**config.mk**
```make
export PLATFORM = asap7
export DESIGN_NAME = ones_count_accumulator
export DESIGN_NICKNAME = d
export VERILOG_FILES = /design/src/rtl/ones_count_accumulator_pkg.sv /design/src/rtl/ones_count_accumulator_sat_add.sv /design/src/rtl/ones_count_accumulator.sv
export SDC_FILE = /design/constraint.sdc
export NUM_CORES = 1
export LEC_CHECK = 0
export BUFFER_PORTS_ARGS = -buffer_cell BUFx2_ASAP7_75t_R
export CORE_MARGIN = 0.75
export CORE_UTILIZATION = 45
export CORNER = BC
export CTS_BUF_LIST = BUFx8_ASAP7_75t_R
export CTS_CLUSTER_DIAMETER = 8
export DETAILED_ROUTE_END_ITERATION = 10
export PLACE_DENSITY = 0.68
export SYNTH_ARGS = -nofsm -noshare
export SYNTH_HDL_FRONTEND = slang
export SYNTH_SLANG_ARGS = --single-unit
```
**constraint.sdc**
```tcl
# times in ps, capacitances in fF
create_clock -name clk -period 460 [get_ports clk]
set_clock_uncertainty 15 [all_clocks]
set_input_delay 69 -clock clk [delete_from_list [all_inputs] [get_ports clk]]
set_output_delay 69 -clock clk [all_outputs]
set_load 2 [all_outputs]
```
**src/rtl/ones_count_accumulator_pkg.sv**
```systemverilog
// Shared types and constants for the frame-level ones-count accumulator.
// The state enum is shared so the top and any bound checkers agree on encodings.
package ones_count_accumulator_pkg;

   localparam int SUM_W_DEF   = 8;
   localparam int WORDS_W_DEF = 8;
   localparam int CNT_W       = 2;

   typedef enum logic [1:0] {
      IDLE  = 2'd0,
      ACCUM = 2'd1,
      DONE  = 2'd2
   } state_t;

endpackage

```
**src/rtl/ones_count_accumulator_sat_add.sv**
```systemverilog
// Unsigned saturating adder: clamps to all-ones on carry out and flags it.
// Adding to an already all-ones operand either carries or adds zero, so clamping is sticky.
module sat_add #(
   parameter int W = 8
) (
   input  logic [W-1:0] a,
   input  logic [W-1:0] b,
   output logic [W-1:0] sum,
   output logic         sat
);

   logic [W:0] full;

   assign full = {1'b0, a} + {1'b0, b};
   assign sat  = full[W];
   assign sum  = full[W] ? {W{1'b1}} : full[W-1:0];

endmodule

```
**src/rtl/ones_count_accumulator.sv**
```systemverilog
// Accumulates per-beat ones counts into a saturating per-frame total and beat count.
// Handshake: a beat transfers on a rising edge with in_valid && in_ready; the result transfers with out_valid && out_ready.
module ones_count_accumulator
   import ones_count_accumulator_pkg::*;
#(
   parameter int SUM_W   = SUM_W_DEF,
   parameter int WORDS_W = WORDS_W_DEF
) (
   input  logic               clk,
   input  logic               rst_n,
   input  logic               in_valid,
   output logic               in_ready,
   input  logic [CNT_W-1:0]   in_cnt,
   input  logic               in_last,
   output logic               out_valid,
   input  logic               out_ready,
   output logic [SUM_W-1:0]   out_sum,
   output logic [WORDS_W-1:0] out_words,
   output logic               out_ovf
);

   state_t             state, state_nxt;
   logic [SUM_W-1:0]   sum_q, sum_nxt, sum_add, cnt_ext;
   logic [WORDS_W-1:0] words_q, words_nxt, words_add;
   logic               ovf_q, ovf_nxt;
   logic               sum_sat, words_sat;

   assign cnt_ext = SUM_W'(in_cnt);

   sat_add #(.W(SUM_W)) u_sum_add (
      .a   (sum_q),
      .b   (cnt_ext),
      .sum (sum_add),
      .sat (sum_sat)
   );

   sat_add #(.W(WORDS_W)) u_words_add (
      .a   (words_q),
      .b   (WORDS_W'(1)),
      .sum (words_add),
      .sat (words_sat)
   );

   // Handshake outputs come from the state register alone, never from in_valid/out_ready.
   assign in_ready  = (state != DONE);
   assign out_valid = (state == DONE);
   assign out_sum   = sum_q;
   assign out_words = words_q;
   assign out_ovf   = ovf_q;

   always_comb begin
      state_nxt = state;
      sum_nxt   = sum_q;
      words_nxt = words_q;
      ovf_nxt   = ovf_q;
      case (state)
         IDLE: begin
            if (in_valid) begin
               sum_nxt   = cnt_ext;
               words_nxt = WORDS_W'(1);
               ovf_nxt   = 1'b0;
               state_nxt = in_last ? DONE : ACCUM;
            end
         end
         ACCUM: begin
            if (in_valid) begin
               sum_nxt   = sum_add;
               words_nxt = words_add;
               ovf_nxt   = ovf_q | sum_sat | words_sat;
               if (in_last) state_nxt = DONE;
            end
         end
         DONE: begin
            if (out_ready) begin
               sum_nxt   = '0;
               words_nxt = '0;
               ovf_nxt   = 1'b0;
               state_nxt = IDLE;
            end
         end
         default: begin
            state_nxt = IDLE;
         end
      endcase
   end

   always_ff @(posedge clk or negedge rst_n) begin
      if (!rst_n) begin
         state   <= IDLE;
         sum_q   <= '0;
         words_q <= '0;
         ovf_q   <= 1'b0;
      end else begin
         state   <= state_nxt;
         sum_q   <= sum_nxt;
         words_q <= words_nxt;
         ovf_q   <= ovf_nxt;
      end
   end

endmodule

```
* After elaboration in Yosys (flattened, before gate mapping)
Index checks and enable logic that the tools add are counted.
** Word-level totals
- Bits in latches :: 0
- Bits in registers :: 19
- RAM bits :: 0
- Logic and storage cells :: 38
- Memory bits (read-only) :: 0
- Output and inout bits :: 19
- Memories kept :: 0
** Operators by class
- Add/sub/neg operators :: 2
- Reduce and logical (&&, ||, !) cells :: 4
- Magnitude comparators :: 0
- Shift operators :: 0
- Bitwise operators :: 2
- Multiply operators :: 0
- Multiplexer cells :: 19
- Div/mod/pow operators :: 0
- Equal/unequal tests :: 7
** Operators by type and width (count)
- two-way mux 8 bit :: 7
- case mux 8 bit (3 select lines) :: 2
- two-way mux 2 bit :: 5
- adder 8 x 1 -> 9 bit (second input constant) :: 1
- adder 8 x 2 -> 9 bit :: 1
- != test 2 bit (second input constant) :: 4
- AND reduction 4 bit :: 2
- case mux 2 bit (3 select lines) :: 1
- two-way mux 1 bit :: 3
- case mux 1 bit (3 select lines) :: 1
- nonzero test 3 bit :: 1
- equality test 2 x 1 -> 1 bit (second input constant) :: 1
- equality test 2 bit (second input constant) :: 1
- zero test 2 bit :: 1
- != test 2 x 1 -> 1 bit (second input constant) :: 1
- OR 1 bit :: 2

* Longest topological paths before layout
Gate-level depths: netlist of run 1.
- Word-level depth :: 5
- Depth in mapped cells :: 7
- Gate-level depth less buffers :: 7

* Cells and area by module
Synthesis of run 1 repeated with hierarchy kept, for this count alone.
** Unflattened totals
- Cell total of the unflattened synthesis :: 190
- Area total of the unflattened synthesis :: 24.932 um2
** By module, submodules not included
- ones_count_accumulator :: times used 1, cells each 98, area each 14.055 um2, seq. area each 7.203 um2
- sat_add :: times used 2, cells each 46, area each 5.438 um2, seq. area each 0.000 um2

* Least setup slack after synthesis of run 1
No wires, ideal clock.
- Kind :: in2reg
- From :: input port in_cnt[1]
- To :: register sum_q[6], in the netlist out_sum[6]
- Path buffers :: 0
- Arrival :: 216.0 ps
- Path slack :: 223.0 ps
- Data required time :: 439.1 ps
- Stages on the path :: 6
- Path through :: INVx1 -> FAx1 -> INVx1 -> OR5x1 -> OR3x1 -> OA211x2
** On the way
- Cells in the longest elaborated chain, start to end :: 4
** Ends and longest elaborated chain
- start, declared :: RTL line ones_count_accumulator.sv:13 : input logic [CNT_W-1:0] in_cnt,
- adder 8 x 2 -> 9 bit :: RTL line ones_count_accumulator_sat_add.sv:14 : assign full = {1'b0, a} + {1'b0, b};
- two-way mux 8 bit :: RTL line ones_count_accumulator_sat_add.sv:16 : assign sum = full[W] ? {W{1'b1}} : full[W-1:0];
- two-way mux 8 bit :: RTL line ones_count_accumulator.sv:66 : if (in_valid) begin
- case mux 8 bit (3 select lines) :: RTL line ones_count_accumulator.sv:56 : case (state)
- end signal, assigned :: RTL line ones_count_accumulator.sv:95 : sum_q <= sum_nxt;
- end, declared :: RTL line ones_count_accumulator.sv:23 : logic [SUM_W-1:0] sum_q, sum_nxt, sum_add, cnt_ext;
Every way passes these cells. The select of a mux whose other input is x is not followed.
A chain may end at the register's enable or synchronous reset.

* Final worst setup path of run 1
- From :: register state[1]
- To :: output port in_ready
** On the way
- Cells in the longest elaborated chain, start to end :: 1
** Ends and longest elaborated chain
- start, declared :: RTL line ones_count_accumulator.sv:22 : state_t state, state_nxt;
- start signal, assigned :: RTL line ones_count_accumulator.sv:94 : state <= state_nxt;
- != test 2 bit :: RTL line ones_count_accumulator.sv:45 : assign in_ready = (state != DONE);
- end, declared :: RTL line ones_count_accumulator.sv:12 : output logic in_ready,
Every way passes these cells.

==> results.json, run 1 <==
{
  "detail_route.wirelength_um": 331,
  "grt_first_pass_wirelength_um": 549,
  "worst_setup_hold_path_clk_slew_ps": 12,
  "first_global_vias": 1272,
  "drc": 0,
  "layout.nets": 183,
  "cts.repair_timing.setup_buffer_count": 0,
  "crit_fanout": 10,
  "ios": 26,
  "cts-htree-levels": 1,
  "placementRows": 22,
  "grt_util_all_layers_pct": 7.181,
  "synth_cells": 131,
  "placement.io_buffers": 25,
  "timing_worst_setup_path_type": "reg2out",
  "end_kind": "output pin",
  "cellLeakagePower_nw": 10.40,
  "vdd_ir_drop_max_v": 0.002750,
  "critical_path_arrival_ps": 177,
  "cts_hold_buf": 0,
  "setup-tns-final_ps": 0,
  "cts_root_buffer": "BUFx8_ASAP7_75t_R",
  "critPathRequiredTime_ps": 376,
  "timing.critical_path.from_type": "flip-flop",
  "grt_start_max_net_pins": 20,
  "area_of_the_core_region_um2": 36.89,
  "clkSinkCount": 19,
  "max_slew_headroom_pct": 75.55,
  "globalRoute.totalOverflow": 0,
  "clock_latency_ps": 34,
  "floorplan.die_area_um2": 59.78,
  "dpl.hpwl_um": 246.1,
  "run_status": "completed",
  "report.final.slew_viol_count": 0,
  "max_slew.worst_pin.slew_ps": 78.25,
  "drt_first_pass_iters": 2,
  "power_density_nw_per_um2": 7368,
  "place_inst": 214,
  "die_y_um": 7.732,
  "utilization_pct": 58.62,
  "layout_overhead_on_the_synthesized_area_pct": 23.69,
  "syn_area_um2": 17.48,
  "finalWeightedCongestion": 0.5057,
  "cts_resized": 0,
  "setup_viol_count_final": 0,
  "initial_utilization_pct": 47.39,
  "drt_antenna_net_count": 0,
  "cts_tree": "done",
  "max-clock-path-buffers": 2,
  "layoutNonFillerInstCount": 218,
  "synth_seq_area_share_pct": 41.20,
  "post_synth.cell_area_avg_um2": 0.1334,
  "totalPowerFinal_uw": 159.3,
  "layout-drive-gt1-share_pct": 32.18,
  "nFillCells": 213,
  "max_cap_violations": 0,
  "antenna_cells_inserted": 0,
  "synth.yosys.warnings": 1,
  "grt_setup_unrepaired": "false",
  "worstHoldPathType": "reg2reg",
  "timing.final.crit_period_ps": 261.4,
  "drt_first_iter_violations": 28,
  "worst_hold_slack_ps": 24.66,
  "period_share_pct": 56.83,
  "number_of_different_library_cells_in_the_post_synthesis_netlist": 31,
  "cts_buffers": 3,
  "route.vias.total": 1338,
  "hold_viol_final": 0,
  "synth-seq-cells": 19,
  "drt-vias-per-instance": 6.138,
  "die_x_um": 7.732,
  "max_fclk_mhz": 3825,
  "routed_wire_length_per_instance_um": 1.518
}
## flip-flops by register name, summed over array words and instances, names as in the netlist
signal,cells
out_sum,8
out_words,8
state,2
out_ovf,1
## final cells by class
| class | instances | area, µm² | share of cell area, % |
|---|---|---|---|
| inverters | 24 | 1.079 | 4.990 |
| well taps | 44 | 1.283 | 5.934 |
| flip-flops and latches | 19 | 7.203 | 33.31 |
| tie cells | 19 | 0.8311 | 3.844 |
| clock inverters | 1 | 0.04374 | 0.2023 |
| repair buffers | 25 | 1.823 | 8.429 |
| multi-input cells | 83 | 8.835 | 40.86 |
| clock buffers | 3 | 0.5249 | 2.428 |
## kinds of logic (layout without fill, tap and decap cells)
kind of cell | Yosys count | in the layout | share of synthesized area (%)
AO/OA/AOI/OAI | 47 | 47 | 29.27
XOR/XNOR | 1 | 1 | 0.9174
adder cells (fa/ha/maj) | 2 | 2 | 1.918
buffers and inverters | 28 | 53 | 8.007
flip-flops | 19 | 19 | 41.20
other | 1 | 19 | 0.2502
AND/OR/NAND/NOR | 33 | 33 | 18.43
## power breakdown
part / leakage (nW) / internal [mW] / switching, mW / total [mW]
registers: 1.99 / 0.0480 / 0.00850 / 0.0565
logic: 7.94 / 0.0236 / 0.0284 / 0.0520
clock network: 0.473 / 0.0301 / 0.0207 / 0.0508
## Yosys cell counts
master | count | area share (%)
INVx1_ASAP7_75t_R | 22 | 5.5
DFFASRHQNx1_ASAP7_75t_R | 19 | 41
AO21x1_ASAP7_75t_R | 14 | 7.0
OA21x2_ASAP7_75t_R | 11 | 6.4
AO22x1_ASAP7_75t_R | 6 | 4.5
NOR2x1_ASAP7_75t_R | 6 | 3.0
NAND2x1_ASAP7_75t_R | 5 | 2.5
OAI21x1_ASAP7_75t_R | 5 | 3.3
OR3x1_ASAP7_75t_R | 5 | 2.5
OR4x1_ASAP7_75t_R | 4 | 2.3
AOI21x1_ASAP7_75t_R | 3 | 2.0
OA211x2_ASAP7_75t_R | 3 | 2.0
OR2x2_ASAP7_75t_R | 3 | 1.5
AND2x2_ASAP7_75t_R | 2 | 1.0
AND4x1_ASAP7_75t_R | 2 | 1.2
BUFx2_ASAP7_75t_R | 2 | 0.83
BUFx3_ASAP7_75t_R | 2 | 1.0
INVx2_ASAP7_75t_R | 2 | 0.67
OA22x2_ASAP7_75t_R | 2 | 1.7
OAI22x1_ASAP7_75t_R | 2 | 1.7
AND3x1_ASAP7_75t_R | 1 | 0.50
AND3x4_ASAP7_75t_R | 1 | 1.2
AND5x1_ASAP7_75t_R | 1 | 0.67
AO32x1_ASAP7_75t_R | 1 | 0.67
FAx1_ASAP7_75t_R | 1 | 1.2
MAJx2_ASAP7_75t_R | 1 | 0.75
OR3x4_ASAP7_75t_R | 1 | 0.75
OR4x2_ASAP7_75t_R | 1 | 0.67
OR5x1_ASAP7_75t_R | 1 | 0.67
TIEHIx1_ASAP7_75t_R | 1 | 0.25
XNOR2x2_ASAP7_75t_R | 1 | 0.92
## worst max-delay path, stage by stage, from the launching register on
cell,delay [ps]
DFFASRHQNx1_ASAP7_75t_R,67
INVx1_ASAP7_75t_R,27
AND2x2_ASAP7_75t_R,21
INVx1_ASAP7_75t_R,9
BUFx2_ASAP7_75t_R,17
## per-layer routing
metal	wire length (µm)	global-route usage (%)
M7	0	0
M6	0	0
M5	11	2.406
M4	23	2.135
M3	161	13.87
M2	135	16.71
## through the flow
stage	cell area [µm²]	worst slack [ps]
3_5_place_dp	21.05	195.6
2_1_floorplan	18.27	223.0
4_1_cts	21.62	199.1
3_3_place_gp	21.05	199.4
5_1_grt	21.62	192.9
6_report	21.62	198.6
## layout by cell type (no fill, tap or decap), drive strengths merged
master / n
AO32: 1
FA: 1
OR4: 5
AND4: 2
OAI22: 2
AOI21: 3
BUF: 28
DFFASRHQN: 19
AO21: 14
OR3: 6
AND5: 1
AND2: 2
OA22: 2
XNOR2: 1
AND3: 2
OAI21: 5
NOR2: 6
AO22: 6
NAND2: 5
OA211: 3
MAJ: 1
INV: 25
TIEHI: 19
OR5: 1
OR2: 3
OA21: 11
## final timing paths
path / slack, ps / endpoint / from / depth (start not counted)
max: 199 / in_ready / state[1] / 4
min: 25 / out_ovf / out_ovf / 1
max reg2reg: 222 / out_sum[6] / out_sum[0] / 7
min reg2reg: 25 / out_ovf / out_ovf / 1
max in group asynchronous: 389 / out_words[4] / rst_n / 1
min in group asynchronous: 27 / out_sum[2] / rst_n / 1
(Power assumes the default switching activity.)
==> run 2: changes to the inputs <==
- clock period: 460 -> 270 ps (I/O delays scaled with it)
==> results.json, run 2 (synthesized netlist as in run 1, its figures left out) <==
{
  "power.switching_uw": 98.64,
  "route.vias.total": 1386,
  "cts_tree": "done",
  "layout_overhead_on_the_synthesized_area_pct": 24.11,
  "timing.reg2reg.setup_slack_ps": 33,
  "clock_power_share_pct": 31.9,
  "crit_top_cell": "INVx1_ASAP7_75t_R",
  "post_dp_cell_area_um2": 21.05,
  "drt_first_pass_iters": 2,
  "dpl.hpwl_um": 254.9,
  "cts_root_buffer": "BUFx8_ASAP7_75t_R",
  "mostFrequentLayoutCell": "BUFx2_ASAP7_75t_R",
  "reg2reg_to": "out_sum[6]",
  "detail_route.wirelength_um": 342,
  "grt_util_all_layers_pct": 7.479,
  "crit_start": "out_sum[0]",
  "crit_fanout": 7,
  "worst_hold_slack_ps": -1.083,
  "timing.final.crit_period_ps": 237.5,
  "die_x_um": 7.732,
  "critical_path_arrival_ps": 253,
  "cts-htree-levels": 1,
  "setup.worst_path.end": "out_sum[6]",
  "first_global_vias": 1318,
  "grt_start_max_net_pins": 20,
  "p_int_uw": 173.6,
  "period_share_pct": 87.96,
  "setup_viol_count_final": 0,
  "timing_worst_setup_path_type": "reg2reg",
  "floorplan.die_area_um2": 59.78,
  "drt_antenna_net_count": 0,
  "max_slew_headroom_pct": 75.74,
  "clkSinkCount": 19,
  "run_status": "finished, violations left",
  "max-clock-path-buffers": 2,
  "layout-drive-gt1-share_pct": 32.57,
  "comb_power_share_pct": 32.8,
  "cellLeakagePower_nw": 10.44,
  "worst_setup_hold_path_clk_slew_ps": 11,
  "layout_common_cells": "BUFx2_ASAP7_75t_R (26), INVx1_ASAP7_75t_R (23), DFFASRHQNx1_ASAP7_75t_R (19), TIEHIx1_ASAP7_75t_R (19), AO21x1_ASAP7_75t_R (14)",
  "area_of_the_core_region_um2": 36.89,
  "worstHoldPathType": "in2async",
  "timing.critical_path.from_type": "flip-flop",
  "drt-vias-per-instance": 6.329,
  "clock_latency_ps": 34,
  "vdd_ir_drop_max_v": 0.003624,
  "placementRows": 22,
  "max_fclk_mhz": 4211,
  "drt_first_iter_violations": 13,
  "cp_num_cells": 7,
  "worst_path_max_delay_cell": "DFFASRHQNx1_ASAP7_75t_R",
  "grt_setup_unrepaired": "false",
  "die_y_um": 7.732,
  "power.share.switching_pct": 36.24,
  "max_slew.worst_pin.slew_ps": 77.62,
  "cp_cell_sequence": "INVx1, NAND2x1, FAx1, INVx1, OR5x1, OR3x1, OA211x2",
  "timing.critical_path.max_delay_family": "simple AND/OR/NAND/NOR gates",
  "violations_in_the_final_reports": "negative hold slack",
  "hold_viol_final": 8,
  "cts_buffers": 3,
  "end_kind": "flip-flop",
  "critPathRequiredTime_ps": 285,
  "reg2regPathDepth": 7,
  "antenna_cells_inserted": 0,
  "report.final.slew_viol_count": 0,
  "initial_utilization_pct": 47.39,
  "globalRoute.totalOverflow": 0,
  "cp.buffers_inverters": 2,
  "ios": 26,
  "layout.nets": 184,
  "final_cell_area_um2": 21.70,
  "finalWeightedCongestion": 0.5015,
  "routed_wire_length_per_instance_um": 1.562,
  "worst_r2r_startpoint": "out_sum[0]",
  "p_seq_share_pct": 35.3,
  "longest_individual_stage_delay_on_the_worst_path_ps": 44,
  "grt_first_pass_wirelength_um": 567,
  "drc": 0,
  "placement.io_buffers": 25,
  "max_cap_violations": 0,
  "power_density_nw_per_um2": 12550,
  "setup-tns-final_ps": 0
}
==> run 2: cell types whose count changed in the layout (fill, tap and decap cells not counted), sizes merged <==
| cell | delta |
|---|---|
| BUF | +1 |
==> run 2: metal layers <==
layer  vias to the layer above  track usage [%]  routed length, µm
M7                           -                0                  0
M6                           0                0                  0
M5                           0            2.857                 10
M2                         804            16.33                137
M4                          14            1.851                 17
M1                         521                -                  -
M3                          47            15.36                176
==> run 2: how the worst min path moves through the flow <==
stage	from	endpoint	slack (ps)	depth (start not counted)
global route	rst_n	out_sum[2]	0.6	1
finish	rst_n	out_sum[7]	-1	1
detailed placement	out_ovf	out_ovf	25	1
CTS	rst_n	out_sum[7]	0.2	1
floorplan	rst_n	out_ovf	9	0
global placement	out_ovf	out_ovf	24	1
==> run 2: per-stage QoR <==
| step | setup WS (ps) | hold slack (ps) | util [%] | total power [mW] | instances |
|---|---|---|---|---|---|
| after floorplan | 41.16 | 8.597 | - | 0.1671 | 149 |
| after global placement | 37.83 | 24.38 | 57.08 | 0.1850 | 214 |
| after detailed placement | 34.13 | 25.21 | 57.08 | 0.1867 | 214 |
| after CTS | 32.72 | 0.1659 | 58.81 | 0.2737 | 219 |
| after global routing | 25.55 | 0.6084 | 58.81 | 0.2814 | 219 |
| final | 32.51 | -1.083 | 58.81 | 0.2722 | 219 |
==> run 2: area by class of cell <==
cell class                      count  area (µm²)
Clock buffer                        3      0.5249
Tap cell                           44       1.283
Sequential cell                    19       7.203
Clock inverter                      1     0.04374
Timing Repair Buffer               26       1.895
Multi-Input combinational cell     83       8.835
Inverter                           24       1.079
Fill cell                         211       15.19
Tie cell                           19      0.8311
==> run 2: what timing repair did <==
action	4_1_cts	5_1_grt
endpoints found under the hold margin	1	0
setup buffers	0	0
gates resized for setup	0	0
hold buffers	1	0
==> run 2: power by group through the flow <==
stage | Combinational (mW) | Clock (mW) | Sequential [mW]
floorplan | 0.0742 | 0 | 0.0929
global placement | 0.0877 | 0 | 0.0974
detailed placement | 0.0890 | 0 | 0.0977
CTS | 0.0896 | 0.0879 | 0.0962
global route | 0.0939 | 0.0905 | 0.0970
finish | 0.0893 | 0.0867 | 0.0962
==> run 3: changes to the inputs <==
- BUFFER_PORTS_ARGS: -buffer_cell BUFx2_ASAP7_75t_R -> -buffer_cell BUFx3_ASAP7_75t_R
==> results.json, run 3 (synthesized netlist as in run 1, its figures left out) <==
{
  "final_cell_area_um2": 22.13,
  "timing_worst_setup_path_type": "reg2reg",
  "setup_viol_count_final": 0,
  "layoutNonFillerInstCount": 220,
  "placement.io_buffers": 25,
  "ios": 26,
  "crit_fanout": 7,
  "timing.reg2reg.setup_slack_ps": 32,
  "dpl.hpwl_um": 251.2,
  "max_cap_violations": 0,
  "detail_route.wirelength_um": 342,
  "worstHoldPathType": "in2async",
  "worst_r2r_startpoint": "out_sum[0]",
  "initial_utilization_pct": 47.39,
  "floorplan.die_area_um2": 59.78,
  "drt_antenna_net_count": 0,
  "clock_latency_ps": 34,
  "totalPowerFinal_uw": 277.9,
  "cts_root_buffer": "BUFx8_ASAP7_75t_R",
  "hold_viol_final": 0,
  "crit_start": "out_sum[0]",
  "grt_util_all_layers_pct": 7.453,
  "vdd_ir_drop_max_v": 0.003632,
  "end_kind": "flip-flop",
  "drc": 0,
  "post_dp_cell_area_um2": 21.42,
  "route.vias.total": 1378,
  "cts-htree-levels": 1,
  "max_fclk_mhz": 4203,
  "place_inst": 214,
  "cts_tree": "done",
  "die_y_um": 7.732,
  "grt_start_max_net_pins": 20,
  "worst_hold_slack_ps": 5.288,
  "first_global_vias": 1279,
  "placementRows": 22,
  "area_of_the_core_region_um2": 36.89,
  "reg2regPathDepth": 7,
  "setup-tns-final_ps": 0,
  "drt_first_iter_violations": 18,
  "timing.critical_path.from_type": "flip-flop",
  "finalWeightedCongestion": 0.5019,
  "mostFrequentLayoutCell": "BUFx3_ASAP7_75t_R",
  "layout-drive-gt1-share_pct": 32.95,
  "period_share_pct": 88.13,
  "drt_first_pass_iters": 3,
  "run_status": "completed",
  "cts.repair_timing.setup_buffer_count": 0,
  "max-clock-path-buffers": 2,
  "antenna_cells_inserted": 0,
  "reg2reg_to": "out_sum[6]",
  "layout.nets": 185,
  "clkSinkCount": 19,
  "critPathRequiredTime_ps": 285,
  "setup.worst_path.end": "out_sum[6]",
  "layout_common_cells": "BUFx3_ASAP7_75t_R (25), INVx1_ASAP7_75t_R (23), DFFASRHQNx1_ASAP7_75t_R (19), TIEHIx1_ASAP7_75t_R (19), AO21x1_ASAP7_75t_R (14)",
  "m4RoutedLength_um": 22,
  "grt_setup_unrepaired": "false",
  "routed_wire_length_per_instance_um": 1.555,
  "max_slew.worst_pin.slew_ps": 78.08,
  "cellLeakagePower_nw": 11.21,
  "max_slew_headroom_pct": 75.60,
  "grt_first_pass_wirelength_um": 556,
  "drt-vias-per-instance": 6.264,
  "report.final.slew_viol_count": 0,
  "layout_overhead_on_the_synthesized_area_pct": 26.61,
  "worst_setup_hold_path_clk_slew_ps": 12,
  "die_x_um": 7.732,
  "m3_length_um": 173,
  "critical_path_arrival_ps": 253,
  "cts_buffers": 3,
  "globalRoute.totalOverflow": 0,
  "routedLengthm2_um": 136,
  "power_density_nw_per_um2": 12560,
  "timing.final.crit_period_ps": 237.9
}
[run 3: routing by layer]
layer  GRT usage, %  share of wire, %  up-vias
M3            15.03                51       82
M6                0                 0        0
M1                -                 -      523
M7                0                 0        -
M4            1.993               6.4       17
M2            16.71                40      756
M5            2.556               2.9        0
[run 3: critical path, cell delays in order (launching register included)]
cell and delay, ps:
DFFASRHQNx1_ASAP7_75t_R 43, INVx1_ASAP7_75t_R 16, NAND2x1_ASAP7_75t_R 10, FAx1_ASAP7_75t_R 41, INVx1_ASAP7_75t_R 23, OR5x1_ASAP7_75t_R 38, OR3x1_ASAP7_75t_R 21, OA211x2_ASAP7_75t_R 26
[run 3: repair_timing]
action | in CTS | in global routing
hold buffers | 2 | 0
resized for setup | 0 | 0
hold endpoints to repair | 20 | 0
[run 3: report_power, final]
group	internal [mW]	switching [mW]
combinational	0.0449	0.0495
clock	0.0513	0.0360
sequential	0.0818	0.0144
total	0.178	0.0999
[run 3: worst min path at each step]
stage | to | slack [ps] | cells past startpoint
finish | out_sum[4] | 5 | 2
global route | out_sum[4] | 6 | 2
CTS | out_sum[4] | 6 | 2
detailed placement | out_ovf | 25 | 1
global placement | out_ovf | 24 | 1
floorplan | out_ovf | 9 | 0
[run 3: layout make-up]
cell class / count / area [µm²]
fillers: 209 / 14.76
flip-flops and latches: 19 / 7.203
repair buffers: 27 / 2.333
clock buffers: 3 / 0.5249
inverters: 24 / 1.079
tie cells: 19 / 0.8311
well taps: 44 / 1.283
clock inverters: 1 / 0.04374
multi-input cells: 83 / 8.835
[run 3: metrics by stage]
| stage | worst slack [ps] | util (%) |
|---|---|---|
| floorplan | 41.16 | - |
| global placement | 39.91 | 58.06 |
| detailed placement | 35.37 | 58.06 |
| CTS | 34.66 | 60.00 |
| global route | 25.83 | 60.00 |
| finish | 32.06 | 60.00 |
